## src/rtl/parking_pkg.sv

```systemverilog
// ---------------------------------------------------------------------------
// Module  : parking_pkg
// Brief   : Shared encodings for the parking ledger (status, FSM state, op).
// Revision: 1.0 - initial release
// ---------------------------------------------------------------------------
`default_nettype none

package parking_pkg;

  typedef enum logic [1:0] {
    ST_OK         = 2'd0,
    ST_BAD_SLOT   = 2'd1,
    ST_ALREADY_IN = 2'd2,
    ST_NOT_IN     = 2'd3
  } status_e;

  typedef enum logic [1:0] {
    S_IDLE  = 2'd0,
    S_CHECK = 2'd1,
    S_CALC  = 2'd2,
    S_RESP  = 2'd3
  } state_e;

  localparam logic c_OP_CHECK_IN  = 1'b0;
  localparam logic c_OP_CHECK_OUT = 1'b1;

endpackage

`default_nettype wire

```

## src/rtl/fee_accum.sv

```systemverilog
// ---------------------------------------------------------------------------
// Module  : fee_accum
// Brief   : Per-unit fee accumulator run during the ledger's CALC phase.
//           FEE_CAP_EN enables early exit once SAT_LIMIT is reached.
// Revision: 1.0 - initial release
// ---------------------------------------------------------------------------
`default_nettype none

module fee_accum
  import parking_pkg::*;
#(
  parameter int TIME_W     = 11,
  parameter int FEE_W      = 11,
  parameter int UNIT_TICKS = 60,
  parameter int RATE       = 1,
  parameter int SAT_LIMIT  = 2047
) (
  input  logic              clk,
  input  logic              rst_n,
  input  logic              i_start,
  input  logic [TIME_W-1:0] i_elapsed,
  output logic              o_done,
  output logic [FEE_W-1:0]  o_fee
);

  localparam logic [FEE_W:0]  c_LIMIT = (FEE_W+1)'(SAT_LIMIT);
  localparam logic [FEE_W:0]  c_RATE  = (FEE_W+1)'(RATE);
  localparam logic [TIME_W:0] c_UNIT  = (TIME_W+1)'(UNIT_TICKS);

  logic              r_busy;
  logic [TIME_W-1:0] r_rem;
  logic [FEE_W-1:0]  r_acc;

  logic [FEE_W:0]    w_sum;
  logic [FEE_W-1:0]  w_acc_next;
  logic [TIME_W-1:0] w_rem_next;
  logic              w_capped;

  assign w_sum      = {1'b0, r_acc} + c_RATE;
  assign w_acc_next = (w_sum > c_LIMIT) ? c_LIMIT[FEE_W-1:0] : w_sum[FEE_W-1:0];
  // A partial final unit is still billed in full, so remaining floors at zero.
  assign w_rem_next = ({1'b0, r_rem} > c_UNIT) ? (r_rem - c_UNIT[TIME_W-1:0]) : '0;

`ifdef FEE_CAP_EN
  assign w_capped = ({1'b0, r_acc} >= c_LIMIT);
`else
  assign w_capped = 1'b0;
`endif

  assign o_done = r_busy && ((r_rem == '0) || w_capped);
  assign o_fee  = r_acc;

  always_ff @(posedge clk) begin
    if (!rst_n) begin
      r_busy <= 1'b0;
      r_rem  <= '0;
      r_acc  <= '0;
    end else if (i_start) begin
      r_busy <= 1'b1;
      r_rem  <= i_elapsed;
      r_acc  <= '0;
    end else if (o_done) begin
      r_busy <= 1'b0;
    end else if (r_busy) begin
      r_acc  <= w_acc_next;
      r_rem  <= w_rem_next;
    end
  end

endmodule

`default_nettype wire

```

## src/rtl/parking_ledger.sv

```systemverilog
// ---------------------------------------------------------------------------
// Module  : parking_ledger
// Brief   : NUM_SLOTS-bay check-in/check-out ledger with sequential fee calc.
//           Optional macro FEE_CAP_EN caps the fee at MAX_FEE.
// Revision: 1.0 - initial release
// ---------------------------------------------------------------------------
`default_nettype none

module parking_ledger
  import parking_pkg::*;
#(
  parameter int NUM_SLOTS  = 6,
  parameter int TIME_W     = 11,
  parameter int FEE_W      = 11,
  parameter int UNIT_TICKS = 60,
  parameter int RATE       = 1,
  parameter int MAX_FEE    = 500,
  localparam int SLOT_W    = $clog2(NUM_SLOTS+1)
) (
  input  logic                 clk,
  input  logic                 rst_n,
  input  logic [TIME_W-1:0]    timer,
  input  logic                 req_valid,
  output logic                 req_ready,
  input  logic                 req_op,
  input  logic [SLOT_W-1:0]    req_slot,
  output logic                 resp_valid,
  output logic [1:0]           resp_status,
  output logic [FEE_W-1:0]     resp_fee,
  output logic [NUM_SLOTS-1:0] occupied,
  output logic [SLOT_W-1:0]    free_count
);

  localparam int              c_FULL = (1 << FEE_W) - 1;
  localparam logic [SLOT_W-1:0] c_ONE = SLOT_W'(1);

`ifdef FEE_CAP_EN
  localparam int c_SAT = (MAX_FEE < c_FULL) ? MAX_FEE : c_FULL;
`else
  localparam int c_SAT = c_FULL;
  // MAX_FEE is inert in this build; the block only keeps it referenced.
  if (MAX_FEE < 0) begin : g_max_fee_inert
  end
`endif

  state_e              r_state;
  logic                r_req_ready;
  logic                r_resp_valid;
  status_e             r_status;
  logic [FEE_W-1:0]    r_fee;
  logic [NUM_SLOTS-1:0] r_occ;
  logic [TIME_W-1:0]   r_entry [NUM_SLOTS];
  logic [SLOT_W-1:0]   r_free;
  logic [TIME_W-1:0]   r_time;
  logic                r_op;
  logic [SLOT_W-1:0]   r_slot;

  logic                w_bad;
  logic                w_hit_occ;
  logic [TIME_W-1:0]   w_hit_entry;
  logic [TIME_W-1:0]   w_elapsed;
  logic                w_start;
  logic                w_calc_done;
  logic [FEE_W-1:0]    w_calc_fee;

  always_comb begin
    w_bad       = (r_slot == '0) || (r_slot > SLOT_W'(NUM_SLOTS));
    w_hit_occ   = 1'b0;
    w_hit_entry = '0;
    for (int i = 0; i < NUM_SLOTS; i++) begin
      if (r_slot == SLOT_W'(i + 1)) begin
        w_hit_occ   = r_occ[i];
        w_hit_entry = r_entry[i];
      end
    end
  end

  // Modular subtraction absorbs a single timer wrap between entry and exit.
  assign w_elapsed = r_time - w_hit_entry;
  assign w_start   = (r_state == S_CHECK) && !w_bad &&
                     (r_op == c_OP_CHECK_OUT) && w_hit_occ;

  fee_accum #(
    .TIME_W     (TIME_W),
    .FEE_W      (FEE_W),
    .UNIT_TICKS (UNIT_TICKS),
    .RATE       (RATE),
    .SAT_LIMIT  (c_SAT)
  ) u_fee_accum (
    .clk       (clk),
    .rst_n     (rst_n),
    .i_start   (w_start),
    .i_elapsed (w_elapsed),
    .o_done    (w_calc_done),
    .o_fee     (w_calc_fee)
  );

  always_ff @(posedge clk) begin
    if (!rst_n) begin
      r_state      <= S_IDLE;
      r_req_ready  <= 1'b1;
      r_resp_valid <= 1'b0;
      r_status     <= ST_OK;
      r_fee        <= '0;
      r_occ        <= '0;
      r_free       <= SLOT_W'(NUM_SLOTS);
      r_time       <= '0;
      r_op         <= c_OP_CHECK_IN;
      r_slot       <= '0;
      for (int i = 0; i < NUM_SLOTS; i++) begin
        r_entry[i] <= '0;
      end
    end else begin
      case (r_state)
        S_IDLE: begin
          if (req_valid) begin
            r_time      <= timer;
            r_op        <= req_op;
            r_slot      <= req_slot;
            r_req_ready <= 1'b0;
            r_state     <= S_CHECK;
          end
        end

        S_CHECK: begin
          if (w_bad) begin
            r_status     <= ST_BAD_SLOT;
            r_fee        <= '0;
            r_resp_valid <= 1'b1;
            r_state      <= S_RESP;
          end else if (r_op == c_OP_CHECK_IN) begin
            r_fee        <= '0;
            r_resp_valid <= 1'b1;
            r_state      <= S_RESP;
            if (w_hit_occ) begin
              r_status <= ST_ALREADY_IN;
            end else begin
              r_status <= ST_OK;
              r_free   <= r_free - c_ONE;
              for (int i = 0; i < NUM_SLOTS; i++) begin
                if (r_slot == SLOT_W'(i + 1)) begin
                  r_occ[i]   <= 1'b1;
                  r_entry[i] <= r_time;
                end
              end
            end
          end else if (!w_hit_occ) begin
            r_status     <= ST_NOT_IN;
            r_fee        <= '0;
            r_resp_valid <= 1'b1;
            r_state      <= S_RESP;
          end else begin
            r_free  <= r_free + c_ONE;
            r_state <= S_CALC;
            for (int i = 0; i < NUM_SLOTS; i++) begin
              if (r_slot == SLOT_W'(i + 1)) begin
                r_occ[i] <= 1'b0;
              end
            end
          end
        end

        S_CALC: begin
          if (w_calc_done) begin
            r_status     <= ST_OK;
            r_fee        <= w_calc_fee;
            r_resp_valid <= 1'b1;
            r_state      <= S_RESP;
          end
        end

        S_RESP: begin
          r_resp_valid <= 1'b0;
          r_req_ready  <= 1'b1;
          r_state      <= S_IDLE;
        end

        default: begin
          r_state <= S_IDLE;
        end
      endcase
    end
  end

  assign req_ready   = r_req_ready;
  assign resp_valid  = r_resp_valid;
  assign resp_status = r_status;
  assign resp_fee    = r_fee;
  assign occupied    = r_occ;
  assign free_count  = r_free;

endmodule

`default_nettype wire
```

## config.mk

```make
export PLATFORM = asap7
export DESIGN_NAME = parking_ledger
export DESIGN_NICKNAME = d
export VERILOG_FILES = /design/src/rtl/parking_pkg.sv /design/src/rtl/fee_accum.sv /design/src/rtl/parking_ledger.sv
export SDC_FILE = /design/constraint.sdc
export NUM_CORES = 1
export LEC_CHECK = 0
export ABC_AREA = 0
export ABC_CLOCK_PERIOD_IN_PS = 540
export BUFFER_PORTS_ARGS = -buffer_cell BUFx2_ASAP7_75t_R
export CORE_ASPECT_RATIO = 1.5
export CORE_MARGIN = 2.5
export CORE_UTILIZATION = 35
export CORNER = TC
export CTS_CLUSTER_SIZE = 14
export DETAILED_ROUTE_END_ITERATION = 12
export HOLD_SLACK_MARGIN = 3.0
export PLACE_DENSITY = 0.6
export SKIP_CTS_REPAIR_TIMING = 1
export SLEW_MARGIN = 20
export SYNTH_ARGS = -nofsm -noshare
export SYNTH_HDL_FRONTEND = slang
export SYNTH_HIERARCHICAL = 1
export SYNTH_MINIMUM_KEEP_SIZE = 0
export SYNTH_SLANG_ARGS = --single-unit
export TNS_END_PERCENT = 100
```

## constraint.sdc

```tcl
# times in ps, capacitances in fF
create_clock -name clk -period 540 [get_ports clk]
set_input_delay 162 -clock clk [delete_from_list [all_inputs] [get_ports clk]]
set_output_delay 162 -clock clk [all_outputs]
set_load 3 [all_outputs]
```

==> results of run 1 <==
==> layout make-up <==
type / count / area (um2) / share of cell area
clock buffer: 28 / 5.424 / 0.04962
clock inverter: 4 / 0.3208 / 0.002935
inverter: 69 / 3.193 / 0.02921
multi-input combinational: 504 / 53.67 / 0.4910
sequential: 130 / 37.91 / 0.3468
tap: 152 / 4.432 / 0.04055
timing repair buffer: 56 / 4.359 / 0.03988
==> per-layer routing <==
layer	vias up	GRT usage	wire, um
M7	-	0	0
M6	0	0	0
M5	2	0.01864	62
M4	52	0.01345	113
M3	239	0.1329	1296
M2	3736	0.1067	804
M1	2681	-	-
==> metrics by stage <==
step | area (um2) | utilization | setup WS [ps] | hold WS, ps
2_1_floorplan | 100.6 | - | 34.00 | 54.82
3_3_place_gp | 103.6 | 0.3665 | 35.09 | 58.79
3_5_place_dp | 103.6 | 0.3665 | 31.02 | 59.00
4_1_cts | 109.3 | 0.3868 | 26.39 | 59.09
5_1_grt | 109.3 | 0.3868 | 10.39 | 61.94
6_report | 109.3 | 0.3868 | 24.21 | 60.20
==> state kept, by name, summed over array words and instances, names as in the netlist, 2 cells and up <==
name	flops
free_count	3
occupied	6
r_entry	66
r_slot	3
r_state	2
r_time	11
resp_fee	11
resp_status	2
u_fee_accum/o_fee	11
u_fee_accum/r_rem	11
==> critical path, cell delays in order, from the launching register on <==
cell	delay, ps
DFFHQNx1	81
BUFx6f	36
OR4x1	34
AND4x1	20
NAND2x1	18
INVx1	17
FAx1	35
INVx1	18
AO32x1	32
AO221x2	42
AO21x1	27
OA211x2	36
MAJx2	30
MAJx2	29
XNOR2x1	20
AO32x1	30
==> power groups by stage <==
stage          combinational [uW]  clock [uW]  sequential [uW]
2_1_floorplan                99.3           0              309
3_3_place_gp                 94.3           0              321
3_5_place_dp                 94.4           0              321
4_1_cts                      94.6         328              313
5_1_grt                      98.8         338              313
6_report                     94.1         325              312
==> worst min-delay path by stage <==
stage / startpoint / endpoint / slack (ps) / cells past startpoint
4_1_cts: u_fee_accum/o_fee[10] / u_fee_accum/o_fee[10] / 59 / 1
3_5_place_dp: u_fee_accum/o_fee[10] / u_fee_accum/o_fee[10] / 59 / 1
5_1_grt: u_fee_accum/o_fee[10] / u_fee_accum/o_fee[10] / 62 / 1
2_1_floorplan: u_fee_accum/o_fee[10] / u_fee_accum/o_fee[10] / 55 / 1
6_report: u_fee_accum/o_fee[10] / u_fee_accum/o_fee[10] / 60 / 1
3_3_place_gp: u_fee_accum/o_fee[10] / u_fee_accum/o_fee[10] / 59 / 1
==> placed cells by master, fill, tap and decap left out, types with 19 or more instances in the layout <==
master and n:
OAI21x1 75, AND2x2 34, AO21x1 35, OA211x2 23, BUFx10 19, DFFHQNx1 130, BUFx2 44, AND3x1 34
INVx1 65, NAND2x1 28, NOR2x1 25, OA21x2 27, OR3x1 93
==> kinds of logic (layout without fill, tap and decap cells) <==
| family | Yosys count | after routing | synth area share |
|---|---|---|---|
| adder cells (fa/ha/maj) | 9 | 9 | 0.01246 |
| buffers and inverters | 133 | 157 | 0.09011 |
| AND/OR/NAND/NOR | 254 | 254 | 0.2303 |
| AO/OA/AOI/OAI | 214 | 214 | 0.2467 |
| flip-flops | 130 | 130 | 0.3766 |
| XOR/XNOR | 27 | 27 | 0.04375 |
==> results.md, run 1 <==
* Status: finished, final reports clean
* Flop pwr share at 0.427
* Largest net degree at the start of global routing at 36
* Post-synth top flop: DFFHQNx1
* Clk buf depth at 2
* Die area at 485.6 um2
* Starting Density at 0.3562
* Vias per cell at 7.116
* Hold crit path type: reg2reg
* Root buffer cell: BUFx4
* Router iterations before antenna repair at 4
* Mean Syn Cell Area at 0.1312 um2
* Max-slew violations at 0
* Syn nets at 786
* Worst vdd ir at 1.938 mV
* Port Buffers at 41
* Crit-path max FO at 11
* H-tree depth at 4
* Worst-path clk slew at 14 ps
* Via count at 6710
* Initial DRC Count at 135
* Final non-filler cell total at 943
* Dpl hpwl at 1663 um
* DP Cell Count at 911
* Final min period at 515.8 ps
* Area share of the largest cell type after synthesis at 0.3766
* Worst slew margin at 0.4619
* Worst r2r src: r_slot[0]
* Vias in the first global route at 6461
* Asr flop ratio synth at 0
* Share of post-route cells with drive strength above 1 at 0.3085
* Clk sinks at 130
* Total track usage at 0.05678
* CORE AREA at 282.6 um2
* Post-synth cell types at 52
* Switch Pwr at 183.9 uW
* Antenna Cells at 0
* First-pass GRT wire length at 3507 um
* DRT antenna net count at 0
* Final setup fails at 0
* Critical path class: reg2reg
* Synthesized flop and latch total at 130
* Clock power share at 0.444
* DRT Wirelength at 2276 um
* Area leader, netlist: DFFHQNx1
* Worst Skew at 5.120 ps
* Crit end category: flop
* CTS tree: done
* # rows at 76
* Startpoint Class: flop
* RSZ-0062 raised after global routing: no
* P&R area growth vs syn at 8.604%
* Sw Ratio at 0.2514
* Total Power at 731.5 uW
* Total internal power at 547.5 uW
* Max Fclk at 1939 MHz
* Crit path from: r_slot[0]
* CP Data Required Time at 617 ps
* Crit path to: u_fee_accum/r_rem[10]
* WL per Instance at 2.414 um
* Placer Congestion at 0.5670
* Slew of the pin with the lowest slew margin at 172.2 ps
* DIE HEIGHT at 25.77 um
* Clock Latency Late Sink at 85 ps
* Reg-to-reg slack, setup at 24 ps
* Worst EP arrival at 593 ps
* Seq/Total Area, Yosys at 0.3766
* Top cells by area, synth: DFFHQNx1 (38%), OAI21x1 (8.7%), OR3x1 (8.1%)
* R2R cell count at 15
* Syn. warnings at 33
* Combinational share of power at 0.129
* Max-cap violation count at 0
* Power per cell area at 6692 nW/um2
* Fin. Hold Viols at 0
* Leakage at 0.1056 uW
* Commonest cells post-synth: DFFHQNx1 (130), OR3x1 (93), OAI21x1 (75), INVx1 (66), BUFx2 (37)
* I/O pins at 42
* Final Cycle Share at 0.9552
* Number of CTS-inserted buffers at 17
* Area of the mapped netlist at 100.6 um2
* Fillers at 1414
* Most common cell in the synthesized netlist: DFFHQNx1
* Setup TNS at 0 ps
* Worst R2R End: u_fee_accum/r_rem[10]
* Global route overflow at 0
* Die width at 18.85 um
* Layout Nets at 797
* Post-Syn Instances at 767
* Residual DRC at 0
Note: power is estimated with default switching activity, not from simulation.
==> run 2, diff against run 1 <==
--- a/config.mk
+++ b/config.mk
@@ -16,2 +16,3 @@
 export DETAILED_ROUTE_END_ITERATION = 12
+export GPL_ROUTABILITY_DRIVEN = 0
 export HOLD_SLACK_MARGIN = 3.0
==> constraint.sdc (replaced) <==
# times in ps, capacitances in fF
create_clock -name clk -period 540 [get_ports clk]
set_input_delay 108 -clock clk [delete_from_list [all_inputs] [get_ports clk]]
set_output_delay 108 -clock clk [all_outputs]
set_load 3 [all_outputs]
==> results.md, run 2 (synthesis gave the netlist of run 1 again) <==
* Clk sinks at 130 (unchanged)
* Commonest non-fill, non-tap cells in the layout: DFFHQNx1 (130), OR3x1 (93), OAI21x1 (75), INVx1 (65), BUFx2 (42) (was DFFHQNx1 (130), OR3x1 (93), OAI21x1 (75), INVx1 (65), BUFx2 (44))
* Vias in the first global route at 6340 (was 6461)
* Global route overflow at 0 (unchanged)
* Initial DRC Count at 190 (was 135)
* Leakage at 0.1063 uW (was 0.1056 uW)
* Dpl hpwl at 1628 um (was 1663 um)
* Port Buffers at 41 (unchanged)
* Antenna Cells at 0 (unchanged)
* DRT Wirelength at 2247 um (was 2276 um)
* Max-cap violation count at 0 (unchanged)
* WL per Instance at 2.396 um (was 2.414 um)
* Register with the most flip-flops: r_entry (unchanged)
* H-tree depth at 4 (unchanged)
* Largest register FFs at 66 (unchanged)
* CORE AREA at 282.6 um2 (unchanged)
* Clock Latency Late Sink at 88 ps (was 85 ps)
* Number of CTS-inserted buffers at 17 (unchanged)
* Worst vdd ir at 2.100 mV (was 1.938 mV)
* DP Cell Count at 907 (was 911)
* Most common cell after layout, fill and taps aside: DFFHQNx1 (unchanged)
* Vias per cell at 7.316 (was 7.116)
* Fillers at 1397 (was 1414)
* RSZ-0062 raised after global routing: no (unchanged)
* Worst hold slack at 52.55 ps (was 60.20 ps)
* Router iterations before antenna repair at 4 (unchanged)
* Total Power at 766.6 uW (was 731.5 uW)
* Crit end category: flop (unchanged)
* Share of post-route cells with drive strength above 1 at 0.3041 (was 0.3085)
* I/O pins at 42 (unchanged)
* Final Cycle Share at 0.9652 (was 0.9552)
* # rows at 76 (unchanged)
* CTS tree: done (unchanged)
* P&R area growth vs syn at 8.923% (was 8.604%)
* Root buffer cell: BUFx4 (unchanged)
* Worst-path clk slew at 15 ps (was 14 ps)
* Crit-path max FO at 10 (was 11)
* Residual DRC at 0 (unchanged)
* DP Worst Slack at 29.00 ps (was 31.02 ps)
* Status: finished, final reports clean (unchanged)
* Startpoint Class: flop (unchanged)
* Final min period at 521.2 ps (was 515.8 ps)
* Worst Skew at 8.282 ps (was 5.120 ps)
* CP Data Required Time at 618 ps (was 617 ps)
* Via count at 6862 (was 6710)
* Largest net degree at the start of global routing at 67 (was 36)
* Multi-input logic area at 53.67 um2 (unchanged)
* Critical path class: reg2reg (unchanged)
* First-pass GRT wire length at 3439 um (was 3507 um)
* Die width at 18.85 um (unchanged)
* Setup TNS at 0 ps (unchanged)
* Clk buf depth at 2 (unchanged)
* Layout Nets at 793 (was 797)
* Total track usage at 0.05565 (was 0.05678)
* Starting Density at 0.3562 (unchanged)
* Power per cell area at 6993 nW/um2 (was 6692 nW/um2)
* Slew of the pin with the lowest slew margin at 246.1 ps (was 172.2 ps)
* Final non-filler cell total at 938 (was 943)
* Worst slew margin at 0.2311 (was 0.4619)
* Max Fclk at 1919 MHz (was 1939 MHz)
* Die area at 485.6 um2 (unchanged)
* Final setup fails at 0 (unchanged)
* DIE HEIGHT at 25.77 um (unchanged)
* Max-slew violations at 0 (unchanged)
* Fin. Hold Viols at 0 (unchanged)
* DRT antenna net count at 0 (unchanged)
* Final worst slack at 18.82 ps (was 24.21 ps)
* Worst EP arrival at 599 ps (was 593 ps)
* Register area at 37.91 um2 (unchanged)
* Hold crit path type: in2reg (was reg2reg)
## run 2: cell types whose count changed in the layout (fill, tap and decap cells not counted), sizes merged
cell  delta
BUF      -3
INV      -2
## run 2: worst max-delay path, stage by stage, from the launching register on
cell	delay, ps
DFFHQNx1	87
BUFx3	45
NAND2x1	16
AO33x2	32
OA21x2	24
INVx1	12
FAx1	30
INVx1	18
AO32x1	32
AO221x2	43
AO21x1	27
OA211x2	36
MAJx2	30
MAJx2	30
XNOR2x1	20
AO32x1	30
## run 2: through the flow
stage / utilization / area (um2)
2_1_floorplan: - / 100.6
3_3_place_gp: 0.3653 / 103.2
3_5_place_dp: 0.3653 / 103.2
4_1_cts: 0.3880 / 109.6
5_1_grt: 0.3880 / 109.6
6_report: 0.3880 / 109.6
## run 2: routing by layer
metal	GRT usage	vias up	wire length, um	share of wire
M5	0.01742	0	61	0.027
M7	0	-	0	0
M4	0.01527	51	126	0.056
M1	-	2672	-	-
M3	0.1266	307	1260	0.56
M6	0	0	0	0
M2	0.1077	3832	798	0.36
## run 2: area by class of cell
cell class              count  area share
clock buffers              29     0.05719
clock inverters             2    0.001330
inverters                  69     0.02913
multi-input cells         504      0.4896
flip-flops and latches    130      0.3458
well taps                 152     0.04043
repair buffers             52     0.03657
## run 2: worst paths after layout
kind | slack [ps] | from | endpoint | cells past startpoint
max | 19 | r_slot[1] | u_fee_accum/r_rem[10] | 15
min | 53 | req_op | r_op | 2
max reg2reg | 19 | r_slot[1] | u_fee_accum/r_rem[10] | 15
min reg2reg | 60 | u_fee_accum/o_fee[10] | u_fee_accum/o_fee[10] | 1
## run 2: power by group
part           switching [uW]  internal [uW]  leakage [uW]
clock                     118            243       0.00958
combinational            50.7           41.9        0.0682
sequential               16.1            297        0.0286
